[config.mk]
export PLATFORM = asap7
export DESIGN_NAME = select_rr_feeder_flat
export DESIGN_NICKNAME = d
export VERILOG_FILES = /design/src/rtl/select_pkg.sv /design/src/rtl/select_rr_feeder_if.sv /design/src/rtl/rr_arbiter4.sv /design/src/rtl/select_rr_feeder.sv /design/src/flat_wrapper.sv
export SDC_FILE = /design/constraint.sdc
export NUM_CORES = 1
export LEC_CHECK = 0
export ABC_CLOCK_PERIOD_IN_PS = 383
export BUFFER_PORTS_ARGS = -buffer_cell BUFx2_ASAP7_75t_R
export CORE_ASPECT_RATIO = 1.1
export CORE_MARGIN = 1
export CORE_UTILIZATION = 25
export CORNER = BC
export DETAILED_ROUTE_END_ITERATION = 10
export SETUP_SLACK_MARGIN = 40.0
export SLEW_MARGIN = 0
export SYNTH_ARGS = -nofsm -noshare
export SYNTH_HDL_FRONTEND = slang
export SYNTH_SLANG_ARGS = --single-unit
[constraint.sdc]
# times in ps, capacitances in fF
create_clock -name clk_i -period 383 [get_ports clk_i]
set_input_delay 19.15 -clock clk_i [delete_from_list [all_inputs] [get_ports clk_i]]
set_output_delay 19.15 -clock clk_i [all_outputs]
set_load 1 [all_outputs]
[src/rtl/select_pkg.sv]
// Types shared by the round-robin feeder and the downstream 4-way select stage.
// The select code doubles as the channel index.
package select_pkg;
  localparam int NUM_CH = 4;

  typedef enum logic [1:0] {CH_U1 = 2'd0, CH_U2 = 2'd1, CH_S1 = 2'd2, CH_S2 = 2'd3} sel_t;
  typedef enum logic {EMPTY = 1'b0, FULL = 1'b1} state_t;

  // Successor channel; wraps 3 -> 0 through 2-bit truncation.
  function automatic sel_t next_ch(sel_t c);
    return sel_t'(c + 2'd1);
  endfunction
endpackage

[src/rtl/select_rr_feeder_if.sv]
// Four source channels in, one registered (sel, value) pair out.
// The feeder takes the slave side; the source/sink environment takes the master side.
interface select_rr_feeder_if
  import select_pkg::*;
#(
  parameter int U1_W  = 2,
  parameter int U2_W  = 4,
  parameter int S_W   = 4,
  parameter int OUT_W = 5
);
  logic        [U1_W-1:0]   u1_data;
  logic        [U2_W-1:0]   u2_data;
  logic        [S_W-1:0]    s1_data;
  logic        [S_W-1:0]    s2_data;
  logic        [NUM_CH-1:0] in_valid;
  logic        [NUM_CH-1:0] in_ready;
  logic signed [OUT_W-1:0]  out_data;
  sel_t                     out_sel;
  logic                     out_valid;
  logic                     out_ready;

  modport slave (
    input  u1_data, u2_data, s1_data, s2_data, in_valid, out_ready,
    output in_ready, out_data, out_sel, out_valid
  );

  modport master (
    output u1_data, u2_data, s1_data, s2_data, in_valid, out_ready,
    input  in_ready, out_data, out_sel, out_valid
  );
endinterface

[src/rtl/rr_arbiter4.sv]
// Combinational 4-way round-robin search: first valid channel at or after ptr_i wins.
module rr_arbiter4
  import select_pkg::*;
(
  input  logic [NUM_CH-1:0] valid_i,
  input  sel_t              ptr_i,
  output logic [NUM_CH-1:0] gnt_o,
  output sel_t              idx_o,
  output logic              any_o
);
  logic [1:0] c;

  // Walk from the farthest offset down to ptr_i so the closest valid overrides.
  always_comb begin
    gnt_o = '0;
    idx_o = CH_U1;
    any_o = 1'b0;
    c     = '0;
    for (int i = NUM_CH - 1; i >= 0; i--) begin
      c = ptr_i + 2'(i);
      if (valid_i[c]) begin
        gnt_o    = '0;
        gnt_o[c] = 1'b1;
        idx_o    = sel_t'(c);
        any_o    = 1'b1;
      end
    end
  end
endmodule

[src/rtl/select_rr_feeder.sv]
// Round-robin feeder: grants one of four channels, extends the winner to a signed
// OUT_W value and holds it with its select code in a one-entry output register.
module select_rr_feeder
  import select_pkg::*;
#(
  parameter int U1_W  = 2,
  parameter int U2_W  = 4,
  parameter int S_W   = 4,
  parameter int OUT_W = 5
) (
  input  logic                clk_i,
  input  logic                rst_ni,
  select_rr_feeder_if.slave   bus
);
  state_t                  state_q, state_d;
  logic signed [OUT_W-1:0] data_q, data_d, ext;
  sel_t                    sel_q, sel_d, ptr_q, ptr_d, gnt_idx;
  logic [NUM_CH-1:0]       gnt;
  logic                    any, load, xfer;

  logic        [U1_W-1:0]  u1;
  logic        [U2_W-1:0]  u2;
  logic signed [S_W-1:0]   s1, s2;

  assign u1 = bus.u1_data;
  assign u2 = bus.u2_data;
  assign s1 = bus.s1_data;
  assign s2 = bus.s2_data;

  rr_arbiter4 u_arb (
    .valid_i (bus.in_valid),
    .ptr_i   (ptr_q),
    .gnt_o   (gnt),
    .idx_o   (gnt_idx),
    .any_o   (any)
  );

  // Register can take a new value when empty or when it drains this edge.
  assign load         = (state_q == EMPTY) || bus.out_ready;
  assign xfer         = rst_ni && load && any;
  assign bus.in_ready = (rst_ni && load) ? gnt : '0;

  // Unsigned channels zero-extend, signed channels sign-extend.
  always_comb begin
    ext = '0;
    unique case (gnt_idx)
      CH_U1:   ext = OUT_W'(u1);
      CH_U2:   ext = OUT_W'(u2);
      CH_S1:   ext = OUT_W'(s1);
      default: ext = OUT_W'(s2);
    endcase
  end

  always_comb begin
    state_d = state_q;
    data_d  = data_q;
    sel_d   = sel_q;
    ptr_d   = ptr_q;
    if (load) begin
      if (xfer) begin
        state_d = FULL;
        data_d  = ext;
        sel_d   = gnt_idx;
        ptr_d   = next_ch(gnt_idx);
      end else begin
        state_d = EMPTY;
      end
    end
  end

  always_ff @(posedge clk_i) begin
    if (!rst_ni) begin
      state_q <= EMPTY;
      data_q  <= '0;
      sel_q   <= CH_U1;
      ptr_q   <= CH_U1;
    end else begin
      state_q <= state_d;
      data_q  <= data_d;
      sel_q   <= sel_d;
      ptr_q   <= ptr_d;
    end
  end

  assign bus.out_valid = (state_q == FULL);
  assign bus.out_data  = data_q;
  assign bus.out_sel   = sel_q;
endmodule

[src/flat_wrapper.sv]
// flat-port wrapper written by rule: the top's interface ports become plain ports
module select_rr_feeder_flat import select_pkg::*;
#(
  parameter int U1_W  = 2,
  parameter int U2_W  = 4,
  parameter int S_W   = 4,
  parameter int OUT_W = 5
)
  (clk_i, rst_ni, bus_u1_data, bus_u2_data, bus_s1_data, bus_s2_data, bus_in_valid, bus_out_ready, bus_in_ready, bus_out_data, bus_out_sel, bus_out_valid);
  select_rr_feeder_if #(.U1_W(U1_W), .U2_W(U2_W), .S_W(S_W), .OUT_W(OUT_W)) bus_i ();
  input  logic clk_i;
  input  logic rst_ni;
  input wire logic [$bits(bus_i.u1_data)-1:0] bus_u1_data;
  input wire logic [$bits(bus_i.u2_data)-1:0] bus_u2_data;
  input wire logic [$bits(bus_i.s1_data)-1:0] bus_s1_data;
  input wire logic [$bits(bus_i.s2_data)-1:0] bus_s2_data;
  input wire logic [$bits(bus_i.in_valid)-1:0] bus_in_valid;
  input wire logic [$bits(bus_i.out_ready)-1:0] bus_out_ready;
  output wire logic [$bits(bus_i.in_ready)-1:0] bus_in_ready;
  output wire logic [$bits(bus_i.out_data)-1:0] bus_out_data;
  output wire logic [$bits(bus_i.out_sel)-1:0] bus_out_sel;
  output wire logic [$bits(bus_i.out_valid)-1:0] bus_out_valid;
  assign bus_i.u1_data = bus_u1_data;
  assign bus_i.u2_data = bus_u2_data;
  assign bus_i.s1_data = bus_s1_data;
  assign bus_i.s2_data = bus_s2_data;
  assign bus_i.in_valid = bus_in_valid;
  assign bus_i.out_ready = bus_out_ready;
  assign bus_in_ready = bus_i.in_ready;
  assign bus_out_data = bus_i.out_data;
  assign bus_out_sel = bus_i.out_sel;
  assign bus_out_valid = bus_i.out_valid;
  select_rr_feeder #(.U1_W(U1_W), .U2_W(U2_W), .S_W(S_W), .OUT_W(OUT_W)) u_core (.clk_i(clk_i), .rst_ni(rst_ni), .bus(bus_i));
endmodule
After elaboration in Yosys (flattened, before gate mapping)
Cells that the tools add are included.
W data, S select, Z words.
Operators by class
  multiplexer cells: 31
  bitwise gates (word level): 1
  add/subtract/negate cells: 4
  reductions and logical operators: 9
  magnitude comparators: 8
  eq/ne operators: 2
Operator list (count)
  $mux W4: 5
  $pmux W5 S3: 1
  $mux W1: 13
  $lt A2 B3 Y1 const B: 4
  $bmux W1 S2: 4
  $demux W1 S2: 4
  $ge A2 B1 Y1 const B: 4
  $mux W2: 4
  $logic_and A1 B1 Y1: 6
  $add A2 B1 Y2 const B: 2
  $add A2 B2 Y2 const B: 2
  $eq A2 B1 Y1 const B: 1
  $eq A2 B2 Y1 const B: 1
  $logic_not A2 Y1: 1
  $reduce_and A2 Y1: 1
  $logic_or A1 B1 Y1: 1
  $not A1 Y1: 1
Storage, ports and cells
  output and inout bits: 12
  flip-flop bits (word level): 10
  input port bits: 21

Logic depth before layout (Yosys ltp)
Gate-level depths: netlist of the first run.
  word-level depth: 10
  mapped depth: 6

Hierarchy
Synthesis of the first run repeated with hierarchy kept, for this count alone.
Unflattened totals
  cell total of the unflattened synthesis: 111
  area, all modules: 12.583 um^2
Modules (own cells, without submodules)
  select_rr_feeder: sequential area each 2.916 um^2, area an instance 8.865 um^2, cells each 78, times used 1
  rr_arbiter4: sequential area each 0.000 um^2, area an instance 3.718 um^2, cells each 33, times used 1

Worst setup path after synthesis of the first run
OpenSTA, ideal clock, no wires.
  path kind: flip-flop to flip-flop
  start point: register u_core.ptr_q[0]
  end point: register u_core.sel_q[0] (netlist: u_core.bus.out_sel[0])
  path slack: 231.0 ps
  data required time: 372.9 ps
  period minus slack after synthesis: 152.0 ps
  data arrival time: 141.9 ps
  path buffers: 1
  stages on the path, launching flop included: 7
  cells stage by stage: DFFHQNx1 -> BUFx6f -> NAND2x2 -> OA211x2 -> AO21x1 -> AO21x2 -> OA211x2
On the way
  longest elaborated chain between the ends: 9
  elaborated cells between the ends (all ways): 21
  those cells by class: add/sub: 3; mux: 16; reduce/logical: 2
Ends and longest elaborated chain
  start: declaration: line select_rr_feeder.sv:17  | sel_t sel_q, sel_d, ptr_q, ptr_d, gnt_idx;
  start signal: assignment: line select_rr_feeder.sv:81  | ptr_q <= ptr_d;
  $add A2 B2 Y2: line rr_arbiter4.sv:20  | c = ptr_i + 2'(i);
  $bmux W1 S2: line rr_arbiter4.sv:21  | if (valid_i[c]) begin
  $mux W1 (implied by the code): line rr_arbiter4.sv:21
  $mux W1 (4 in a row): line rr_arbiter4.sv:21
  $logic_and A1 B1 Y1: line select_rr_feeder.sv:40  | assign xfer = rst_ni && load && any;
  $reduce_and A2 Y1 (no source line)
  end signal: assignment: line select_rr_feeder.sv:80  | sel_q <= sel_d;
  end: declaration: line select_rr_feeder.sv:17
Several ways; a longest one is shown, not always the timed one. The select of a mux whose other input is x is not followed.
A chain may end at the register's enable or synchronous reset.

Final worst setup path of the first run
  start point: register u_core.ptr_q[1]
  end point: output bus_in_ready[3]
On the way
  longest elaborated chain between the ends: 10
  elaborated cells between the ends (all ways): 36
  those cells by class: add/sub: 3; order compare: 8; mux: 21; reduce/logical: 4
Ends and longest elaborated chain
  $add A2 B2 Y2: line rr_arbiter4.sv:20
  $lt A2 B3 Y1 (implied by the code) or $ge A2 B1 Y1 (tied branches): line rr_arbiter4.sv:23  | gnt_o[c] = 1'b1;
  $logic_and A1 B1 Y1 (implied by the code): line rr_arbiter4.sv:23
  $mux W1 (implied by the code): line rr_arbiter4.sv:23
  $demux W1 S2: line rr_arbiter4.sv:23
  $mux W4 (3 in a row): line rr_arbiter4.sv:21
  $mux W4 *: line rr_arbiter4.sv:21
  $mux W4 *: line select_rr_feeder.sv:41  | assign bus.in_ready = (rst_ni && load) ? gnt : '0;
  end: declaration: line flat_wrapper.sv:19  | output wire logic [$bits(bus_i.in_ready)-1:0] bus_in_ready;
Mark *: on every way between the ends. The rest lies on a longest branch, timed or not. The select of a mux whose other input is x is not followed.

==> results of run 1 <==
synth_stat cells, drive strengths merged (3+ instances only):
library cell and instances:
BUF 5, AO22 3, OA211 5, NOR2 3, INV 13, AND2 7, NAND2 3, DFFHQN 10
OA21 9, AO221 3, AO21 17
tightest hold or removal path, delay by kind of cell:
kind	cells	cell delay (ps)
AND/OR/NAND/NOR	1	6
buffers and inverters	1	11
AO/OA/AOI/OAI	1	16
worst max path at each step:
stage	to	slack, ps
after global routing	bus_in_ready[3]	173
after global placement	u_core.bus.out_sel[0]$_SDFFE_PN0P_	210
after CTS	bus_in_ready[3]	177
after floorplan	u_core.bus.out_sel[0]$_SDFFE_PN0P_	231
final	bus_in_ready[3]	177
after detailed placement	u_core.bus.out_sel[0]$_SDFFE_PN0P_	208
sequential cells by signal (all words and copies together) (netlist names):
name and flops:
u_core.bus.out_data 5, u_core.bus.out_sel 2, u_core.ptr_q 2, u_core.bus.out_valid 1
per-stage QoR:
stage	instances	hold WS, ps	setup slack, ps	area (µm²)	total power [µW]
floorplan	90	29.47	231.0	10.67	86.73
global placement	167	42.84	210.0	13.87	96.37
detailed placement	167	43.29	207.7	13.87	96.92
CTS	171	10.22	177.0	14.20	128.3
global route	171	10.36	172.6	14.20	132.0
finish	171	10.86	177.0	14.20	127.0
layer usage:
| layer | share of wire | routed length (µm) |
|---|---|---|
| M2 | 0.40 | 101 |
| M3 | 0.41 | 104 |
| M4 | 0.12 | 30 |
| M5 | 0.071 | 18 |
| M6 | 0 | 0 |
| M7 | 0 | 0 |
cells by family (layout without fill, tap and decap cells):
group	count (synthesis)	count (layout)	share of synthesized area
buffers and inverters	18	49	0.1148
DFF	10	10	0.2732
AOI/OAI and AO/OA	45	45	0.4590
and+or+nand+nor	17	17	0.1530
final cells by class:
class,instances,area share
Tap cell,50,0.1027
Sequential cell,10,0.2053
Inverter,13,0.04415
Clock buffer,4,0.02361
Timing Repair Buffer,32,0.1643
Multi-Input combinational cell,62,0.4600
power groups by stage:
stage               sequential [µW]  combinational, µW  clock, µW
floorplan                      48.2               38.6          0
global placement               50.8               45.5          0
detailed placement             50.9               46.0          0
CTS                            49.7               46.2       32.5
global route                   50.0               48.2       33.7
finish                         49.7               45.9       31.4
==> impl_metrics.ini, run 1 <==
[logic_synthesis]
synth.distinct_cells = 26
ys_ff_latch = 10
synth.area.top_cells = DFFHQNx1, AO21x1, OA21x2
avgSynthCellArea_um2 = 0.1186
syn_inst = 90
synth_area_um2 = 10.67
yosysTopAreaCell = DFFHQNx1
synthFlopType = DFFHQNx1
async_reset_ff_frac = 0
yosysWarningCount = 1
syn-num-nets = 111
synth_top_area_frac = 0.2732
ys_seq_area_frac = 0.2732

[final_layout]
utilization = 0.3418
final_common_cell = BUFx2
fin_nets = 143
n_antenna_cell = 0
final_cell_mix = BUFx2, AO21x1, INVx1, DFFHQNx1, OA21x2
nFillCells = 200
multi_input_area_um2 = 6.532
drive_gt1_frac = 0.5372
area_growth_pct = 33.05
regArea_um2 = 2.916

[worst_setup_path]
worst-path-buf-inv = 2
start_kind = flip-flop
cpMaxStageDelayCell = DFFHQNx1
cp.required_ps = 364
endpoint_kind = primary output
cp_num_cells = 5
ff2ff_setup_slack_ps = 210
cp_cell_sequence = INVx5 -> AO21x1 -> OA211x2 -> AND2x2 -> BUFx2
critPathMaxFanout = 9
startpoint = u_core.ptr_q[1]$_SDFFE_PN0P_
cp_top_family = flip-flops
crit_arrival_ps = 187
cp_slowest_stage_delay_ps = 66
rr_endpoint = u_core.bus.out_data[3]$_SDFFE_PN0P_
crit_type = reg -> out
r2r_cells = 5
r2r-start = u_core.ptr_q[1]$_SDFFE_PN0P_

[sta]
timing.final.crit_share = 0.5378
worstMarginPinSlew_ps = 69.39
maxSlewHeadroom = 0.7831
max_freq_ghz = 4.855
rsz0062_at_grt = no
finalSetupViolCount = 0
timing.setup.tns_ps = 0
hold_viol_final = 0
clock_skew_ps = 1.821
slew_violations = 0
fin_crit_ps = 206.0

[power_and_ir_drop]
peakVddDrop_uv = 1274
seq_power_share = 0.391
sw_frac_of_total = 0.3098
p_int_uw = 87.61
powerDensity_nw_per_um2 = 8940
p_leak_uw = 0.007452
p_sw_uw = 39.34
comb_power_share = 0.362
clockPowerShare = 0.247

[grt]
overflow = 0
grt_pass1_vias = 895
grt_max_degree = 13
grt_util_m2 = 0.1080
use_m4 = 0.01723
grt_pass1_wl_um = 414
grtUsageTotal = 0.04538
grt_busiest_layer = M2
grt_use_m3 = 0.07496

[clocking]
cts_tree = built
htreeDepth = 1
clk_latency_ps = 29
cts.repair.resized = 0
clk_root_buffer_cell = BUFx2
path_clk_slew_ps = 16
cts_buffers = 3
cts.hold.buffers_added = 0
postCtsSetupBuffers = 0
clk_path_buf_depth = 2
clkSinkCount = 10

[hold_path]
holdPathEnd = u_core.bus.out_valid$_SDFFE_PN0P_
hp-start = bus_out_ready
holdPathStages = 3
hold_class = in -> reg

[floorplan]
num_rows = 25
die-area_um2 = 72.84
ios = 33
dieHeight_um = 8.852
die_width_um = 8.229
core_um2 = 41.55
start_util = 0.2569

[detailed_routing]
vias = 933
drc = 0
viasPerCell = 5.456
wl_per_cell_um = 1.485
drtIter0Drc = 40
drt_first_pass_iters = 4
detail-route-antenna-nets = 0
wirelength_um = 254

[placement]
gp_congestion = 0.4881
io_buffers = 32
hpwl_um = 203.9

[run]
maxCapViolations = 0

[outcome]
status = finished clean
Note: power is estimated with default switching activity, not from simulation.
==> run 2, diff against run 1 <==
--- a/config.mk
+++ b/config.mk
@@ -5,7 +5,7 @@
 export SDC_FILE = /design/constraint.sdc
 export NUM_CORES = 1
 export LEC_CHECK = 0
-export ABC_CLOCK_PERIOD_IN_PS = 383
+export ABC_CLOCK_PERIOD_IN_PS = 210
 export BUFFER_PORTS_ARGS = -buffer_cell BUFx2_ASAP7_75t_R
 export CORE_ASPECT_RATIO = 1.1
 export CORE_MARGIN = 1
==> constraint.sdc (replaced) <==
# times in ps, capacitances in fF
create_clock -name clk_i -period 210 [get_ports clk_i]
set_input_delay 10.5 -clock clk_i [delete_from_list [all_inputs] [get_ports clk_i]]
set_output_delay 10.5 -clock clk_i [all_outputs]
set_load 1 [all_outputs]
==> run 2 against run 1 <==
Final cell count up 4.1%. First-iteration DRC count down 7.5%. Wire length down 0.39%. Non-clock buffer count up 7. Largest cell class unchanged.
==> impl_metrics.ini, run 2 (synthesized netlist as in run 1, its figures left out) <==
[run]
maxCapViolations = 0

[sta]
slew_violations = 0
hold_ws_ps = 1.711
finalSetupViolCount = 0
fin_crit_ps = 177.9
maxSlewHeadroom = 0.8731
max_freq_ghz = 5.622
rsz0062_at_grt = yes
clock_skew_ps = 1.661
timing.setup.tns_ps = 0
hold_viol_final = 0
worstMarginPinSlew_ps = 40.60
timing.final.crit_share = 0.8471

[placement]
hpwl_um = 198.1
gp_congestion = 0.4906
dp_cells = 167
io_buffers = 32

[detailed_routing]
vias = 995
drc = 0
drtIter0Drc = 37
drt-m2-wl_um = 100
dr_wl_m4_um = 26
drt_first_pass_iters = 2
wirelength_um = 253
wl_per_cell_um = 1.421
viasPerCell = 5.590
m3_length_um = 108
detail-route-antenna-nets = 0

[worst_setup_path]
worst-path-buf-inv = 2
critPathMaxFanout = 7
cp.required_ps = 200
cp_top_family = flip-flops
start_kind = flip-flop
endpoint_kind = primary output
crit_arrival_ps = 167
cp_cell_sequence = INVx5 -> AO21x1 -> OA211x2 -> AND2x2 -> BUFx3
crit_type = reg -> out
cp_slowest_stage_delay_ps = 57
cpMaxStageDelayCell = DFFHQNx2

[outcome]
status = finished clean

[power_and_ir_drop]
peakVddDrop_uv = 2794
p_leak_uw = 0.008417
powerDensity_nw_per_um2 = 16200

[floorplan]
core_um2 = 41.55
start_util = 0.2569
ios = 33
num_rows = 25
dieHeight_um = 8.852
die-area_um2 = 72.84
die_width_um = 8.229

[grt]
grt_max_degree = 13
grtUsageTotal = 0.04337
grt_pass1_wl_um = 399
grt_pass1_vias = 872
overflow = 0

[hold_path]
hold_class = in -> reg

[final_layout]
n_antenna_cell = 0
area_growth_pct = 40.30
largest_reg_flops = 5
drive_gt1_frac = 0.5859
final_common_cell = BUFx2
multi_input_area_um2 = 6.532
fin_nets = 150
nFillCells = 195
regArea_um2 = 2.945
final_cell_mix = BUFx2, AO21x1, INVx1, BUFx3, OA21x2
fin_cells = 178

[clocking]
clkSinkCount = 10
cts_tree = built
cts_buffers = 3
clk_root_buffer_cell = BUFx2
path_clk_slew_ps = 16
htreeDepth = 1
clk_path_buf_depth = 2
clk_latency_ps = 29
run 2: changes by cell type in the layout (fill, tap and decap cells not counted), sizes merged:
cell,delta
BUF,+7
run 2: through the flow:
| step | cell area (µm²) | worst slack (ps) | total power [µW] | util |
|---|---|---|---|---|
| 2_1_floorplan | 10.67 | 57.97 | 158.2 | - |
| 3_3_place_gp | 13.87 | 37.06 | 175.7 | 0.3337 |
| 3_5_place_dp | 13.87 | 35.48 | 176.4 | 0.3337 |
| 4_1_cts | 14.68 | 30.19 | 239.5 | 0.3533 |
| 5_1_grt | 14.97 | 28.80 | 250.2 | 0.3604 |
| 6_report | 14.97 | 32.12 | 242.5 | 0.3604 |
run 2: where the power goes:
part | internal (µW) | leakage [µW] | total (µW) | switching, µW
clock network | 30.6 | 0.000217 | 58.4 | 27.8
registers | 83.3 | 0.00166 | 90.1 | 6.79
logic | 53.8 | 0.00654 | 94.0 | 40.2
total | 168 | 0.00842 | 243 | 74.8
run 2: layer usage:
layer,up-vias,GRT usage,share of wire
M7,-,0,0
M6,0,0,0
M5,0,0.02161,0.067
M4,17,0.01838,0.10
M3,64,0.07275,0.43
M2,518,0.1010,0.40
M1,396,-,-
run 2: cell type report:
type                       count  area share
tap                           50     0.09737
multi-input combinational     62      0.4362
sequential                    10      0.1967
timing repair buffer          39      0.2045
clock buffer                   4     0.02240
inverter                      13     0.04284
run 2: final timing paths:
| check | depth (start not counted) | slack, ps | end | startpoint |
|---|---|---|---|---|
| max | 5 | 32 | bus_in_ready[3] | u_core.ptr_q[1]$_SDFFE_PN0P_ |
| min | 3 | 2 | u_core.bus.out_valid$_SDFFE_PN0P_ | bus_out_ready |
| max reg2reg | 6 | 41 | u_core.bus.out_data[4]$_SDFFE_PN0P_ | u_core.ptr_q[1]$_SDFFE_PN0P_ |
| min reg2reg | 2 | 53 | u_core.bus.out_sel[0]$_SDFFE_PN0P_ | u_core.bus.out_sel[0]$_SDFFE_PN0P_ |
run 2: worst register-to-register path, delay by kind of cell (launching register included):
| family | cells | stage delay [ps] |
|---|---|---|
| and+or+nand+nor | 1 | 16 |
| DFF | 1 | 57 |
| AOI/OAI and AO/OA | 3 | 68 |
| buffers and inverters | 2 | 27 |
run 2: timing repair:
action	in CTS	in global routing
hold buffers	0	0
setup endpoints to repair	6	8
setup buffers	4	3
hold endpoints to repair	0	0
resized for setup	5	2
pin swaps	5	2
==> run 3, diff against run 2 <==
--- a/config.mk
+++ b/config.mk
@@ -5,7 +5,7 @@
 export SDC_FILE = /design/constraint.sdc
 export NUM_CORES = 1
 export LEC_CHECK = 0
-export ABC_CLOCK_PERIOD_IN_PS = 210
+export ABC_CLOCK_PERIOD_IN_PS = 165
 export BUFFER_PORTS_ARGS = -buffer_cell BUFx2_ASAP7_75t_R
 export CORE_ASPECT_RATIO = 1.1
 export CORE_MARGIN = 1
==> constraint.sdc (replaced) <==
# times in ps, capacitances in fF
create_clock -name clk_i -period 165 [get_ports clk_i]
set_input_delay 8.25 -clock clk_i [delete_from_list [all_inputs] [get_ports clk_i]]
set_output_delay 8.25 -clock clk_i [all_outputs]
set_load 1 [all_outputs]
==> run 3 against run 2 <==
The flow now finishes with violations (setup timing). Critical path depth decreased by 1. Flip-flop and latch count unchanged. Via count increased by 1.4%. Global-route usage up 0.52 points. Setup slack got worse by 40 ps. Register-to-register slack lost 38 ps. Critical endpoint is now bus_in_ready[0]. Clock skew shrank 0.33 ps. Final area rose by 4.5%. Final cell count increased by 2.8%. Sequential power increased by 24%. Count of clock-buffer cells in the layout fell by 1. Hold slack worse by 0.14 ps.
==> impl_metrics.ini, run 3 (synthesized netlist as in run 1, its figures left out) <==
[outcome]
status = complete, but fails checks
violations = setup timing

[sta]
rsz0062_at_grt = yes
slew_violations = 0
timing.final.crit_share = 1.048
hold_viol_final = 0
maxSlewHeadroom = 0.8825
worstMarginPinSlew_ps = 37.59
setup_slack_ps = -7.928
finalSetupViolCount = 4
clock_skew_ps = 1.327
fin_crit_ps = 172.9
max_freq_ghz = 5.783

[clocking]
clk_path_buf_depth = 2
clkSinkCount = 10
htreeDepth = 1
clk_root_buffer_cell = BUFx2
path_clk_slew_ps = 15
cts_buffers = 3
clk_latency_ps = 29
cts_tree = built

[placement]
io_buffers = 32
hpwl_um = 216.9
gp_congestion = 0.5062
place_ws_ps = 3.878

[floorplan]
ios = 33
start_util = 0.2569
dieHeight_um = 8.852
num_rows = 25
die_width_um = 8.229
core_um2 = 41.55
die-area_um2 = 72.84

[detailed_routing]
wl_per_cell_um = 1.519
drt-m2-wl_um = 113
viasPerCell = 5.514
m3_length_um = 123
drc = 0
detail-route-antenna-nets = 0
vias = 1009
drtIter0Drc = 15
dr_wl_m4_um = 28
drt_first_pass_iters = 3
wirelength_um = 278

[worst_setup_path]
r2r_cells = 7
endpoint_kind = primary output
crit_arrival_ps = 165
start_kind = flip-flop
cp.required_ps = 157
critPathMaxFanout = 6
r2r-start = u_core.ptr_q[1]$_SDFFE_PN0P_
ff2ff_setup_slack_ps = 3
rr_endpoint = u_core.bus.out_data[3]$_SDFFE_PN0P_
crit_type = reg -> out

[hold_path]
hold_class = in -> reg
holdPathEnd = u_core.ptr_q[1]$_SDFFE_PN0P_
holdPathStages = 2
hp-start = rst_ni

[grt]
grt_pass1_vias = 1000
overflow = 0
grt_pass1_wl_um = 444
grtUsageTotal = 0.04861
grt_max_degree = 12

[power_and_ir_drop]
clockPowerShare = 0.186
powerDensity_nw_per_um2 = 19440
sw_frac_of_total = 0.3141
total_power_uw = 304.1
p_int_uw = 208.6
peakVddDrop_uv = 2861
p_sw_uw = 95.51
p_leak_uw = 0.009216
comb_power_share = 0.445
seq_power_share = 0.368

[run]
maxCapViolations = 0

[final_layout]
drive_gt1_frac = 0.5940
n_antenna_cell = 0
area_growth_pct = 46.58
final_common_cell = BUFx2
fin_nets = 156
largest_reg_flops = 5
final_cell_mix = BUFx2, AO21x1, INVx1, BUFx3
-- run 3: power groups by stage --
stage | combinational (µW) | sequential (µW) | clock (µW)
finish | 135 | 112 | 56.6
global route | 141 | 113 | 58.7
CTS | 134 | 112 | 56.3
detailed placement | 117 | 115 | 0
global placement | 115 | 115 | 0
floorplan | 89.5 | 112 | 0
-- run 3: worst max path at each step --
stage | startpoint | to | slack, ps
final | u_core.ptr_q[0]$_SDFFE_PN0P_ | bus_in_ready[0] | -8
after CTS | u_core.ptr_q[0]$_SDFFE_PN0P_ | bus_in_ready[0] | -7
after global routing | u_core.ptr_q[0]$_SDFFE_PN0P_ | bus_in_ready[0] | -10
after detailed placement | u_core.ptr_q[0]$_SDFFE_PN0P_ | u_core.bus.out_data[3]$_SDFFE_PN0P_ | 4
after global placement | u_core.ptr_q[0]$_SDFFE_PN0P_ | u_core.bus.out_data[3]$_SDFFE_PN0P_ | 6
after floorplan | u_core.ptr_q[0]$_SDFFE_PN0P_ | u_core.bus.out_sel[0]$_SDFFE_PN0P_ | 13
-- run 3: cell type report --
cell class | instances | area (µm²)
Timing Repair Buffer | 45 | 3.864
Fill cell | 210 | 25.91
Sequential cell | 10 | 2.931
Multi-Input combinational cell | 62 | 6.546
Clock buffer | 3 | 0.2187
Tap cell | 50 | 1.458
Inverter | 13 | 0.6269
-- run 3: layer usage --
layer  track usage  part of all wire  vias up
M7               0                 0        -
M6               0                 0        0
M5         0.01981             0.043        0
M4         0.01953              0.10       18
M3         0.09171              0.44       68
M2          0.1060              0.41      516
M1               -                 -      407
-- run 3: per-stage QoR --
step	area [µm²]	util	TNS, ps	hold WS (ps)	instances
final	15.64	0.3765	-24.85	1.570	183
after global routing	15.64	0.3765	-38.20	1.958	183
after CTS	15.57	0.3747	-22.05	0.2640	182
after detailed placement	14.27	0.3435	0	32.39	171
after global placement	14.27	0.3435	0	32.09	171
after floorplan	10.67	-	0	18.57	90
-- run 3: what timing repair did --
item,CTS,global route
endpoints found under the hold margin,0,1
resized for setup,10,0
endpoints found under the setup margin,13,13
pin swaps,4,6
hold buffers,0,1
setup buffers,8,0
-- run 3: worst max-delay path: stages (launching register included) --
cell	delay [ps]
DFFHQNx2	54
AO21x1	20
OA211x2	25
OA211x2	22
BUFx3	14
